==> src/rtl/ctrl_pkg.sv <==
// Shared definitions for the sample sequencer and the register-file driver:
// state encoding and the default ring-buffer geometry.
package ctrl_pkg;

  localparam logic [1:0] ST_IDLE = 2'd0;
  localparam logic [1:0] ST_INIT = 2'd1;
  localparam logic [1:0] ST_LOAD = 2'd2;

  localparam int DEFAULT_WIDTH = 3;
  localparam int DEFAULT_NREG  = 8;

  typedef enum logic [1:0] {
    S_IDLE = ST_IDLE,
    S_INIT = ST_INIT,
    S_LOAD = ST_LOAD
  } state_t;

endpackage

==> src/rtl/ctrl_step_cnt.sv <==
// Loadable step counter shared by both phases: counts down for the ring shift,
// up for the accumulate sweep, and flags the terminal step of each.
module ctrl_step_cnt
  import ctrl_pkg::*;
#(
  parameter int WIDTH = DEFAULT_WIDTH,
  parameter int NREG  = DEFAULT_NREG
) (
  input  logic             clk,
  input  logic             rst,
  input  logic             load,
  input  logic [WIDTH:0]   load_val,
  input  logic             dir_up,
  input  logic             en,
  output logic [WIDTH:0]   cnt_nxt,
  output logic             tc
);

  localparam logic [WIDTH:0] LAST = (WIDTH + 1)'(NREG - 1);

  logic [WIDTH:0] cnt;

  // Next value is exported so the owner can register outputs decoded from it.
  always_comb begin
    cnt_nxt = cnt;
    if (load) begin
      cnt_nxt = load_val;
    end else if (en) begin
      cnt_nxt = dir_up ? cnt + 1'b1 : cnt - 1'b1;
    end
  end

  assign tc = dir_up ? (cnt == LAST) : (cnt == '0);

  always_ff @(posedge clk) begin
    if (rst) begin
      cnt <= '0;
    end else begin
      cnt <= cnt_nxt;
    end
  end

endmodule

==> src/rtl/ctrl_smp_seq.sv <==
// Sample sequencer: arbitrates input-sample strobes against output requests and
// emits the per-cycle register-file control word for ring shift or MAC sweep.
module ctrl_smp_seq
  import ctrl_pkg::*;
#(
  parameter int WIDTH = DEFAULT_WIDTH,
  parameter int NREG  = DEFAULT_NREG
) (
  input  logic             clk,
  input  logic             rst,
  input  logic             smp_valid,
  input  logic             out_req,
  output logic             en_init,
  output logic             en_load,
  output logic             new_smp,
  output logic             out_smp,
  output logic [WIDTH-1:0] result_reg,
  output logic [WIDTH-1:0] error_reg,
  output logic             busy,
  output logic             done,
  output logic             overrun
);

  localparam logic [WIDTH:0] LAST = (WIDTH + 1)'(NREG - 1);

  state_t         state, state_n;
  logic           pend_smp, pend_out;
  logic           launch_smp, launch_out;
  logic           load, cnt_en, tc;
  logic [WIDTH:0] load_val, cnt_nxt;

  logic             en_init_n, en_load_n, new_smp_n, out_smp_n;
  logic [WIDTH-1:0] addr_n;

  // INIT walks the counter NREG-1 down to 0, LOAD walks it 0 up to NREG-1.
  ctrl_step_cnt #(
    .WIDTH (WIDTH),
    .NREG  (NREG)
  ) u_step_cnt (
    .clk      (clk),
    .rst      (rst),
    .load     (load),
    .load_val (load_val),
    .dir_up   (state == S_LOAD),
    .en       (cnt_en),
    .cnt_nxt  (cnt_nxt),
    .tc       (tc)
  );

  // Arbitration happens in IDLE and on the final step of either phase, so
  // queued work chains on with no idle gap; input samples always win.
  always_comb begin
    state_n    = state;
    launch_smp = 1'b0;
    launch_out = 1'b0;
    load       = 1'b0;
    load_val   = '0;
    cnt_en     = 1'b0;
    if (state == S_IDLE || tc) begin
      load = 1'b1;
      if (pend_smp || smp_valid) begin
        state_n    = S_INIT;
        launch_smp = 1'b1;
        load_val   = LAST;
      end else if (pend_out || out_req) begin
        state_n    = S_LOAD;
        launch_out = 1'b1;
      end else begin
        state_n = S_IDLE;
      end
    end else begin
      cnt_en = 1'b1;
    end
  end

  // In both phases result and error addresses equal the counter value.
  always_comb begin
    en_init_n = 1'b0;
    en_load_n = 1'b0;
    new_smp_n = 1'b0;
    out_smp_n = 1'b0;
    addr_n    = '0;
    case (state_n)
      S_INIT: begin
        en_init_n = 1'b1;
        new_smp_n = (cnt_nxt == '0);
        addr_n    = cnt_nxt[WIDTH-1:0];
      end
      S_LOAD: begin
        en_load_n = 1'b1;
        out_smp_n = (cnt_nxt == LAST);
        addr_n    = cnt_nxt[WIDTH-1:0];
      end
      default: ;
    endcase
  end

  // A launch consumes a set flag; a strobe in that same cycle re-arms it.
  always_ff @(posedge clk) begin
    if (rst) begin
      state      <= S_IDLE;
      pend_smp   <= 1'b0;
      pend_out   <= 1'b0;
      overrun    <= 1'b0;
      en_init    <= 1'b0;
      en_load    <= 1'b0;
      new_smp    <= 1'b0;
      out_smp    <= 1'b0;
      result_reg <= '0;
      error_reg  <= '0;
      busy       <= 1'b0;
      done       <= 1'b0;
    end else begin
      state      <= state_n;
      pend_smp   <= launch_smp ? (pend_smp & smp_valid) : (pend_smp | smp_valid);
      pend_out   <= launch_out ? (pend_out & out_req) : (pend_out | out_req);
      overrun    <= overrun | (smp_valid & pend_smp & ~launch_smp)
                            | (out_req & pend_out & ~launch_out);
      en_init    <= en_init_n;
      en_load    <= en_load_n;
      new_smp    <= new_smp_n;
      out_smp    <= out_smp_n;
      result_reg <= addr_n;
      error_reg  <= addr_n;
      busy       <= (state_n != S_IDLE);
      done       <= (state == S_LOAD) && tc;
    end
  end

endmodule
==> config.mk <==
export PLATFORM = ihp-sg13g2
export DESIGN_NAME = ctrl_smp_seq
export DESIGN_NICKNAME = d
export VERILOG_FILES = /design/src/rtl/ctrl_pkg.sv /design/src/rtl/ctrl_step_cnt.sv /design/src/rtl/ctrl_smp_seq.sv
export SDC_FILE = /design/constraint.sdc
export NUM_CORES = 1
export LEC_CHECK = 0
export BUFFER_PORTS_ARGS = -buffer_cell sg13g2_buf_2
export CORE_MARGIN = 30
export CORE_UTILIZATION = 35
export DETAILED_ROUTE_END_ITERATION = 16
export PLACE_DENSITY_LB_ADDON = 0.2
export SLEW_MARGIN = 20
export SYNTH_ARGS = -nofsm -noshare
export SYNTH_HDL_FRONTEND = slang
export SYNTH_SLANG_ARGS = --single-unit
==> constraint.sdc <==
create_clock -name clk -period 2.8 [get_ports clk]
set_clock_uncertainty 0.15 [all_clocks]
set_input_delay 0.84 -clock clk [delete_from_list [all_inputs] [get_ports clk]]
set_output_delay 0.84 -clock clk [all_outputs]
set_load 0.03 [all_outputs]
# Yosys cells after proc, flatten, opt, wreduce, memory -nomap -nowiden
# Index checks and enable logic that the tools add are counted.
classes:
  addsub: 2
  n_eq_ne: 5
  n_mux: 19
  bitwise_logic: 13
  reduce_logical: 12
op_table:
  columns: ["op", "count"]
  rows:
  - ["$mux 4", 3]
  - ["$mux 1", 11]
  - ["$eq 4x3->1 const B", 2]
  - ["$logic_not 4->1", 2]
  - ["$reduce_or 2->1", 4]
  - ["$mux 2", 3]
  - ["$mux 3", 2]
  - ["$not 1->1", 5]
  - ["$add 4x1->4 const B", 1]
  - ["$and 1x1->1", 4]
  - ["$eq 2x2->1 const B", 2]
  - ["$or 1x1->1", 4]
  - ["$sub 4x1->4 const B", 1]
  - ["$logic_or 1x1->1", 3]
  - ["$eq 2x1->1 const B", 1]
  - ["$logic_not 2->1", 1]
  - ["$reduce_bool 2->1", 1]
  - ["$logic_and 1x1->1", 1]
totals:
  regBits: 18
  out_inout_bits: 13

# Longest topological paths before layout
# Gate-level depths: netlist of the first run.
depth:
  ltp_word: 8
  mapped_depth: 7
  mapped_depth_nobuf: 5

# Cells and area by module
# A second synthesis of the first run with hierarchy kept.
unflattened:
  cells_unflattened: 114
  area_unflattened_um2: 1772.6
modules_own_cells:
  columns: ["mod", "instances", "cells_each", "area_each_um2"]
  rows:
  - ["ctrl_smp_seq", 1, 73, 1212.0]
  - ["ctrl_step_cnt", 1, 41, 560.6]

# Worst setup path after synthesis of the first run
# No wires, ideal clock.
synth_timing:
  path_kind: "in2reg"
  from: "input smp_valid"
  to: "register error_reg[2]"
  setup_time_ns: 0.120
  arrival_ns: 1.338
  t_required_ns: 2.530
  setup_slack_ns: 1.192
  cell_stages: 5
  n_path_buf: 1
  path_cell_list: "or2_1 > buf_1 > nand2b_1 > a221oi_1 > nor2b_1"
synth_via:
  elab_chain_cells: 7
  elab_cells_between_ends: 11
  cone_classes: "2 x eq/ne; 5 x mux; 1 x bitwise; 3 x reduce/logical"
synth_lines:
  columns: ["element", "line", "rtl"]
  rows:
  - ["from (decl)", "ctrl_smp_seq.sv:11", "input logic smp_valid,"]
  - ["$logic_or 1x1->1 *", "ctrl_smp_seq.sv:61", "if (pend_smp || smp_valid) begin"]
  - ["$mux 2", "ctrl_smp_seq.sv:61", null]
  - ["$mux 2", "ctrl_smp_seq.sv:59", "if (state == S_IDLE || tc) begin"]
  - ["$eq 2x2->1 / $eq 2x1->1 (equally long branches)", "ctrl_smp_seq.sv:83", "case (state_n)"]
  - ["$reduce_or 2->1 (no line)", null, null]
  - ["$not 1->1 (no line)", null, null]
  - ["$reduce_or 2->1 (no line)", null, null]
  - ["to (signal assigned)", "ctrl_smp_seq.sv:124", "error_reg <= addr_n;"]
  - ["to (decl)", "ctrl_smp_seq.sv:18", "output logic [WIDTH-1:0] error_reg,"]
# Mark *: on every way between the ends. The rest lies on a longest branch, timed or not.
# A chain may end at the register's enable or synchronous reset.

# Worst setup path in the final report of the first run
layout_timing:
  from: "register u_step_cnt.cnt[1]"
  to: "register new_smp"
layout_via:
  elab_chain_cells: 7
  elab_cells_between_ends: 16
  cone_classes: "2 x add/sub; 2 x eq/ne; 7 x mux; 1 x bitwise; 4 x reduce/logical"
layout_lines:
  columns: ["element", "line", "rtl"]
  rows:
  - ["from (decl)", "ctrl_step_cnt.sv:21", "logic [WIDTH:0] cnt;"]
  - ["from (signal assigned)", "ctrl_step_cnt.sv:39", "cnt <= cnt_nxt;"]
  - ["parallel branches: the longest is 7 deep, another holds $sub 4x1->4", null, null]
  - ["to (signal assigned)", "ctrl_smp_seq.sv:121", "new_smp <= new_smp_n;"]
  - ["to (decl)", "ctrl_smp_seq.sv:15", "output logic new_smp,"]
# Parallel ways; which one is timed is not known.

==> results of run 1 <==
-- final cells by class --
class	count	area [um^2]	area share, %
tie cells	18	131	5.96
flip-flops and latches	18	882	40.2
repair buffers	22	189	8.60
multi-input cells	87	865	39.5
inverters	8	43.5	1.99
clock inverters	2	10.9	0.496
clock buffers	5	72.6	3.31
-- Yosys cell counts, drive strengths merged (2+ instances only) --
cell	count	share of area (%)
dfrbpq	18	46
o21ai	12	5.7
a21oi	11	5.5
buf	10	5.3
nor2	10	3.8
nor2b	10	5.0
inv	8	2.3
a21o	5	3.3
a221oi	5	3.8
nand2	5	1.9
nand2b	5	2.4
or2	5	2.4
and2	4	1.9
nand3	4	1.9
nor3	3	1.8
mux2	2	1.9
-- kinds of logic after synthesis --
family,after synthesis
simple gates,50
compound gates,34
flops,18
buf+inv,18
mux,2
xor+xnor,1
other cells,1
-- power groups by stage --
stage	combinational (mW)	clock, mW	sequential (mW)
2_1_floorplan	0.167	0	0.457
3_3_place_gp	0.236	0	0.442
3_5_place_dp	0.236	0	0.443
4_1_cts	0.239	0.132	0.439
5_1_grt	0.260	0.142	0.444
6_report	0.236	0.126	0.439
-- critical path, cell delays in order (launching register included) --
cell and delay [ns]:
dfrbpq_1 0.20, buf_1 0.15, nor2_1 0.14, a22oi_1 0.21, o21ai_1 0.35, mux2_1 0.24, nor3_2 0.06
-- metal layers --
metal,global-route usage [%],part of all wire (%),up-vias
Metal5,0,0.40,-
Metal4,0,2.7,3
Metal3,4.64,44,25
Metal2,6.87,52,390
Metal1,-,-,488
-- path summary, 6_finish.rpt --
| kind | end | startpoint | cells after the start |
|---|---|---|---|
| setup / recovery | new_smp$_SDFF_PP0_ | u_step_cnt.cnt[1]$_SDFF_PP0_ | 6 |
| hold / removal | overrun$_SDFF_PP0_ | overrun$_SDFF_PP0_ | 2 |
| setup reg to reg | new_smp$_SDFF_PP0_ | u_step_cnt.cnt[1]$_SDFF_PP0_ | 6 |
| hold reg to reg | overrun$_SDFF_PP0_ | overrun$_SDFF_PP0_ | 2 |
==> out/qor.txt, run 1 <==
leak pwr: 196 nW
Via density: 5.66
Compound-Gate Fraction of Synth Area: 19.0%
total global routing overflow: 0
largest family of logic cells by synthesized area: simple AND/OR/NAND/NOR gates
Chip Height: 134 um
CP Launch Type: register
Max Cap Viol: 0
wire per inst: 21.6 um
IO Pins: 17
WL Metal2: 1820 um
Post-route DRC: 0
critical path peak fanout: 8
status: completed
vias in the first global route: 909
RSZ-0062 raised after global routing: no
Hold Slack: 0.179 ns
Cell Count, Final, Fillers Out: 160
tap cell count: 0
Initial Utilization: 36.3%
clk sinks: 18
global-route wire length before repair: 5450 um
share of layout cells above drive strength 1: 15.0%
CTS root buffer: buf_4
switching power: 230 uW
CTS tree: done
Metal3 Routed Length: 1540 um
latest clock arrival within the worst-skew pair: 0.19 ns
Seq pwr share: 54.8%
mux cell area share after synthesis: 1.91%
CTS Hold Bufs: 0
Post-CTS Resized: 0
DR pass1 iterations: 4
Comb power frac: 29.4%
Setup Buffers After CTS: 0
routability congestion estimate: 0.507
PwrDens: 365 mW/mm^2
die area: 0.0179 mm^2
simple-gate portion of the synthesized area: 23.9%
Std-Cell Rows: 19
Max clock buf depth: 2
max-fanout violation count: 0
final core occ: 41.9%
Routed Antenna Nets: 0
routed vias: 906
Crit path arrival time: 1.54 ns
synth-to-layout area growth: 15.5%
nets: 164
Setup CP Type: register to register
Inserted Clock Buffers: 5
Yosys cell types: 29
H-tree depth: 2
core region area: 0.00524 mm^2
number of flip-flops under the largest register name: 4
final hold vios: 0
reg2reg setup slack: 1.18 ns
sw frac: 28.8%
#FFs+latches synth: 18
CTS clock-pin slew for the worst setup and hold paths: 0.04 ns
Tot Pwr: 801 uW
HP Class: register to register
average size of a mapped cell: 15.3 um^2
pre-CTS WS: 1.03 ns
final worst-path cycle share: 57.9%
crit path time final: 1.62 ns
initial antenna violation count: 0
Buffers on Ports: 16
sum of negative setup slack: 0 ns
DR iter-0 viols: 45
WP data required: 2.72 ns
xor and xnor area share after synthesis: 0.764%
commonest non-fill, non-tap cells in the layout: dfrbpq_1 (18), tiehi (18), buf_2 (16)
maximum vdd drop: 1.16 mV
fill count: 343
WL final: 3460 um
largest net degree at the start of global routing: 9
Area after DPL: 0.00211 mm^2
DR WL Metal4: 93 um
Mapped Cells: 124
P_int: 570 uW
sequential area share after synthesis: 46.4%
final setup fails: 0
ys flop type: dfrbpq_1
Slew Viols, Final: 0
Worst setup EP type: register
max_slew headroom: 86.2%
clock power share: 15.8%
post-route setup slack: 1.18 ns
n_diodes: 0
Total GRT Usage: 2.82%
Slew @ Worst Pin: 0.346 ns
die width: 134 um
Peak Freq: 617 MHz
Post-Place Cells: 153
cell area after synthesis: 0.00190 mm^2
final instance area: 0.00219 mm^2
dpl hpwl: 2780 um
Ys Warns: 1
Power figures use the tool's default switching activity.
==> run 2, diff against run 1 <==
==> constraint.sdc (replaced) <==
create_clock -name clk -period 1.3 [get_ports clk]
set_clock_uncertainty 0.15 [all_clocks]
set_input_delay 0.39 -clock clk [delete_from_list [all_inputs] [get_ports clk]]
set_output_delay 0.39 -clock clk [all_outputs]
set_load 0.03 [all_outputs]
==> run 2 against run 1 <==
Against the previous run:
- final cell count increased by 8.8%
- power grew 120%
- first-iteration DRC count shrank 4.4%
- critical endpoint is now busy$_SDFF_PP0_
- highest routed layer is now Metal4
==> out/qor.txt, run 2 (same netlist as run 1, synthesis figures left out) <==
final setup fails: 0 (unchanged)
clock power share: 15.3% (-0.5 points)
commonest non-fill, non-tap cells in the layout: buf_2 (20), tiehi (18), dfrbpq_1 (16), buf_1 (16), o21ai_1 (12)
DR iter-0 viols: 43 (-4.4%)
reg-to-reg endpoint: busy$_SDFF_PP0_
cells on worst reg2reg path: 6 (unchanged)
Worst Hold Launch: overrun$_SDFF_PP0_
reg2reg setup slack: 0.07 ns (-1.11 ns)
Max clock buf depth: 2 (unchanged)
DR pass1 iterations: 4 (unchanged)
Chip Height: 134 um (unchanged)
Buffers on Ports: 16 (unchanged)
Std-Cell Rows: 19 (unchanged)
die area: 0.0179 mm^2 (unchanged)
WP data required: 1.22 ns (-1.50 ns)
critical path launch point: state[0]$_SDFF_PP0_
P_int: 1.27 mW (+120%)
Initial Utilization: 36.3% (unchanged)
largest net degree at the start of global routing: 9 (unchanged)
Slew @ Worst Pin: 0.217 ns (-0.129 ns)
n_diodes: 0 (unchanged)
Cell Count, Final, Fillers Out: 174 (+8.8%)
synth-to-layout area growth: 21.7%
final worst-path cycle share: 95.0% (+37 points)
Crit path arrival time: 1.15 ns (-0.39 ns)
maximum vdd drop: 6.99 mV (+500%)
pre-CTS WS: 0.0377 ns (-0.990 ns)
fill count: 333 (-2.9%)
nets: 178 (+8.5%)
tap cell count: 0 (unchanged)
share of layout cells above drive strength 1: 18.4% (+3.4 points)
Max Cap Viol: 0 (unchanged)
CTS clock-pin slew for the worst setup and hold paths: 0.04 ns (about the same)
total global routing overflow: 0 (unchanged)
CTS tree: done
latest clock arrival within the worst-skew pair: 0.19 ns (about the same)
Comb power frac: 32.6% (+3.2 points)
HP Class: register to register
sw frac: 28.9% (+0.15 points)
Post-Place Cells: 163 (+6.5%)
max-fanout violation count: 0 (unchanged)
R2R Path Start: state[0]$_SDFF_PP0_
sum of negative setup slack: 0 ns (unchanged)
H-tree depth: 2 (unchanged)
Routed Antenna Nets: 0 (unchanged)
vias in the first global route: 993 (+9.2%)
initial antenna violation count: 0 (unchanged)
critical path peak fanout: 3 (-5)
Total GRT Usage: 2.97% (+0.15 points)
post-route setup slack: 0.0653 ns (-1.11 ns)
Post-route DRC: 0 (unchanged)
CP Launch Type: register
commonest non-fill, non-tap cell in the layout: buf_2
status: completed
Worst setup EP type: register
WHS Endpoint: overrun$_SDFF_PP0_
IO Pins: 17 (unchanged)
die width: 134 um (unchanged)
CTS root buffer: buf_4
core region area: 0.00524 mm^2 (unchanged)
dpl hpwl: 2900 um (+4.4%)
max_slew headroom: 91.3% (+5.1 points)
worst hold path depth: 2 (unchanged)
global-route wire length before repair: 5770 um (+5.8%)
CTS Hold Bufs: 0 (unchanged)
Inserted Clock Buffers: 5 (unchanged)
final core occ: 44.1% (+2.3 points)
number of flip-flops under the largest register name: 4 (unchanged)
Via density: 5.67 (about the same)
leak pwr: 192 nW (-1.7%)
Setup CP Type: register to register
wire per inst: 21.6 um (-0.26%)
WL final: 3750 um (+8.5%)
switching power: 517 uW (+120%)
crit path time final: 1.23 ns (-0.386 ns)
PwrDens: 773 mW/mm^2 (+110%)
clk sinks: 18 (unchanged)
Peak Freq: 810 MHz (+31%)
Seq pwr share: 52.1% (-2.7 points)
routed vias: 986 (+8.8%)
final hold vios: 0 (unchanged)
Slew Viols, Final: 0 (unchanged)
routability congestion estimate: 0.507 (about the same)
[run 2: changes by cell type in the layout (fill, tap and decap cells not counted), sizes merged]
| cell | delta |
|---|---|
| buf | +14 |
[run 2: stage by stage]
step	area, um^2	power [mW]	hold slack (ns)
finish	2310	1.79	0.189
global route	2310	1.88	0.224
CTS	2270	1.77	0.192
detailed placement	2180	1.49	0.183
global placement	2180	1.49	0.170
floorplan	2020	1.34	0.187
[run 2: power by group through the flow]
stage | registers (mW) | logic (mW) | clock network [mW]
2_1_floorplan | 0.984 | 0.359 | 0
3_3_place_gp | 0.937 | 0.557 | 0
3_5_place_dp | 0.937 | 0.555 | 0
4_1_cts | 0.929 | 0.558 | 0.287
5_1_grt | 0.939 | 0.640 | 0.305
6_report | 0.932 | 0.582 | 0.273
[run 2: worst max path at each step]
stage / end / slack, ns
after floorplan: new_smp$_SDFF_PP0_ / 0.04
after global placement: error_reg[2]$_SDFF_PP0_ / 0.06
after detailed placement: error_reg[2]$_SDFF_PP0_ / 0.04
after CTS: busy$_SDFF_PP0_ / 0.03
after global routing: busy$_SDFF_PP0_ / -0.006
final: busy$_SDFF_PP0_ / 0.07
[run 2: timing repair]
action / in CTS / in global routing
gates resized for setup: 0 / 7
endpoints found under the setup margin: 0 / 11
setup buffers: 0 / 4
[run 2: layer usage]
layer | share of wire, % | track usage, % | wire (um) | vias to the layer above
Metal5 | 0 | 0 | 0 | -
Metal3 | 46 | 5.10 | 1710 | 26
Metal2 | 51 | 6.97 | 1920 | 444
Metal4 | 3.3 | 0 | 124 | 0
Metal1 | - | - | - | 516
[run 2: final cells by class]
type,count,area [um^2],area share (%)
clock inverter,2,10.9,0.471
inverter,8,43.5,1.88
timing repair buffer,36,298,12.9
tie,18,131,5.65
clock buffer,5,72.6,3.14
multi-input combinational,87,871,37.7
sequential,18,885,38.3
[run 2: worst max-delay path, cell delays in order, from the launching register on]
cell	delay, ns
dfrbpq_1	0.19
nor2b_2	0.13
a22oi_1	0.12
o21ai_1	0.20
buf_2	0.14
nand3_1	0.09
nor2b_1	0.09
==> run 3, diff against run 2 <==
==> constraint.sdc (replaced) <==
create_clock -name clk -period 1.36 [get_ports clk]
set_clock_uncertainty 0.15 [all_clocks]
set_input_delay 0.408 -clock clk [delete_from_list [all_inputs] [get_ports clk]]
set_output_delay 0.408 -clock clk [all_outputs]
set_load 0.03 [all_outputs]
==> run 3 against run 2 <==
Against the previous run:
- non-clock buffer count down 2
- die area unchanged
- global-route usage about the same
- worst hold slack worse by 0.0059 ns
- cell area down 1.2%
- fmax down 1.2%
- critical path type unchanged
- largest cell class unchanged
==> out/qor.txt, run 3 (same netlist as run 1, synthesis figures left out) <==
final instance area: 0.00228 mm^2 (-1.2%)
IO Pins: 17 (unchanged)
clk sinks: 18 (unchanged)
H-tree depth: 2 (unchanged)
routability congestion estimate: 0.507 (+0.12%)
Post-route DRC: 0 (unchanged)
post-route setup slack: 0.110 ns (+0.0450 ns)
largest net degree at the start of global routing: 9 (unchanged)
Std-Cell Rows: 19 (unchanged)
Max Cap Viol: 0 (unchanged)
status: completed
initial antenna violation count: 0 (unchanged)
n_diodes: 0 (unchanged)
crit path time final: 1.25 ns (+0.0150 ns)
vias in the first global route: 967 (-2.6%)
number of flip-flops under the largest register name: 4 (unchanged)
Setup CP Type: register to register
wire per inst: 21.1 um (-2.2%)
WL final: 3630 um (-3.3%)
Peak Freq: 800 MHz (-1.2%)
global-route wire length before repair: 5740 um (-0.50%)
CTS tree: done
HP Class: register to register
latest clock arrival within the worst-skew pair: 0.19 ns (about the same)
Slew @ Worst Pin: 0.245 ns (+0.0281 ns)
Routed Antenna Nets: 0 (unchanged)
WP data required: 1.29 ns (+0.07 ns)
die width: 134 um (unchanged)
Tot Pwr: 1.70 mW (-5.2%)
maximum vdd drop: 3.66 mV (-48%)
DR pass1 iterations: 4 (unchanged)
Via density: 5.40 (-4.7%)
Buffers on Ports: 16 (unchanged)
Crit path arrival time: 1.18 ns (+0.03 ns)
CTS Hold Bufs: 0 (unchanged)
max_slew headroom: 90.2% (-1.1 points)
pre-CTS WS: 0.0249 ns (-0.0128 ns)
nets: 176 (-1.1%)
synth-to-layout area growth: 20.2%
max-fanout violation count: 0 (unchanged)
Total GRT Usage: 2.94% (-0.034 points)
Inserted Clock Buffers: 5 (unchanged)
tap cell count: 0 (unchanged)
leak pwr: 193 nW (+0.27%)
critical path peak fanout: 6 (+3)
CTS clock-pin slew for the worst setup and hold paths: 0.04 ns (about the same)
dpl hpwl: 2920 um (+0.67%)
DR iter-0 viols: 39 (-9.3%)
commonest non-fill, non-tap cells in the layout: dfrbpq_1 (18), tiehi (18), buf_2 (18)
final worst-path cycle share: 91.9% (-3.1 points)
routed vias: 929 (-5.8%)
Max clock buf depth: 2 (unchanged)
Hold Slack: 0.184 ns (-0.00589 ns)
core region area: 0.00524 mm^2 (unchanged)
RSZ-0062 raised after global routing: no
CTS root buffer: buf_4
PwrDens: 742 mW/mm^2 (-4.0%)
CP Launch Type: register
die area: 0.0179 mm^2 (unchanged)
final hold vios: 0 (unchanged)
Initial Utilization: 36.3% (unchanged)
final setup fails: 0 (unchanged)
Slew Viols, Final: 0 (unchanged)
Area after DPL: 0.00217 mm^2 (-0.75%)
share of layout cells above drive strength 1: 15.1% (-3.3 points)
sum of negative setup slack: 0 ns (unchanged)
Chip Height: 134 um (unchanged)
total global routing overflow: 0 (unchanged)
Worst setup EP type: register
[run 3: cell type report]
type,instances,area [um^2]
Fill cell,333,2960
Clock inverter,2,10.9
Timing Repair Buffer,34,279
Multi-Input combinational cell,87,865
Tie cell,18,131
Sequential cell,18,882
Inverter,8,43.5
Clock buffer,5,72.6
[run 3: routing by layer]
metal   global-route usage (%)  up-vias  wire length [um]
Metal5                       0        -                 0
Metal4                       0        0                29
Metal3                    5.02        8              1600
Metal2                    6.92      407              2000
Metal1                       -      514                 -
[run 3: worst max-delay path, cell delays in order, from the launching register on]
cell	delay, ns
dfrbpq_1	0.24
nor2b_1	0.13
a22oi_1	0.09
o21ai_1	0.18
buf_1	0.12
buf_1	0.08
a21oi_1	0.06
or2_1	0.10
[run 3: metrics by stage]
| step | util (%) | instances |
|---|---|---|
| 2_1_floorplan | - | 141 |
| 3_3_place_gp | 41.4 | 161 |
| 3_5_place_dp | 41.4 | 161 |
| 4_1_cts | 43.0 | 168 |
| 5_1_grt | 43.6 | 172 |
| 6_report | 43.6 | 172 |
[run 3: final timing paths]
kind / start / end / slack, ns / cells after the start
setup / recovery: u_step_cnt.cnt[1]$_SDFF_PP0_ / pend_smp$_SDFF_PP0_ / 0.11 / 7
hold reg to reg: overrun$_SDFF_PP0_ / overrun$_SDFF_PP0_ / 0.18 / 2
hold / removal: overrun$_SDFF_PP0_ / overrun$_SDFF_PP0_ / 0.18 / 2
setup reg to reg: u_step_cnt.cnt[1]$_SDFF_PP0_ / pend_smp$_SDFF_PP0_ / 0.11 / 7
[run 3: report_power, final]
group | total (mW) | switching [mW] | internal [mW]
combinational | 0.543 | 0.324 | 0.220
sequential | 0.892 | 0.0442 | 0.848
clock | 0.260 | 0.120 | 0.139
[run 3: repair_timing]
item | CTS | global route
setup buffers | 0 | 4
setup endpoints to repair | 0 | 4
resized for setup | 0 | 2
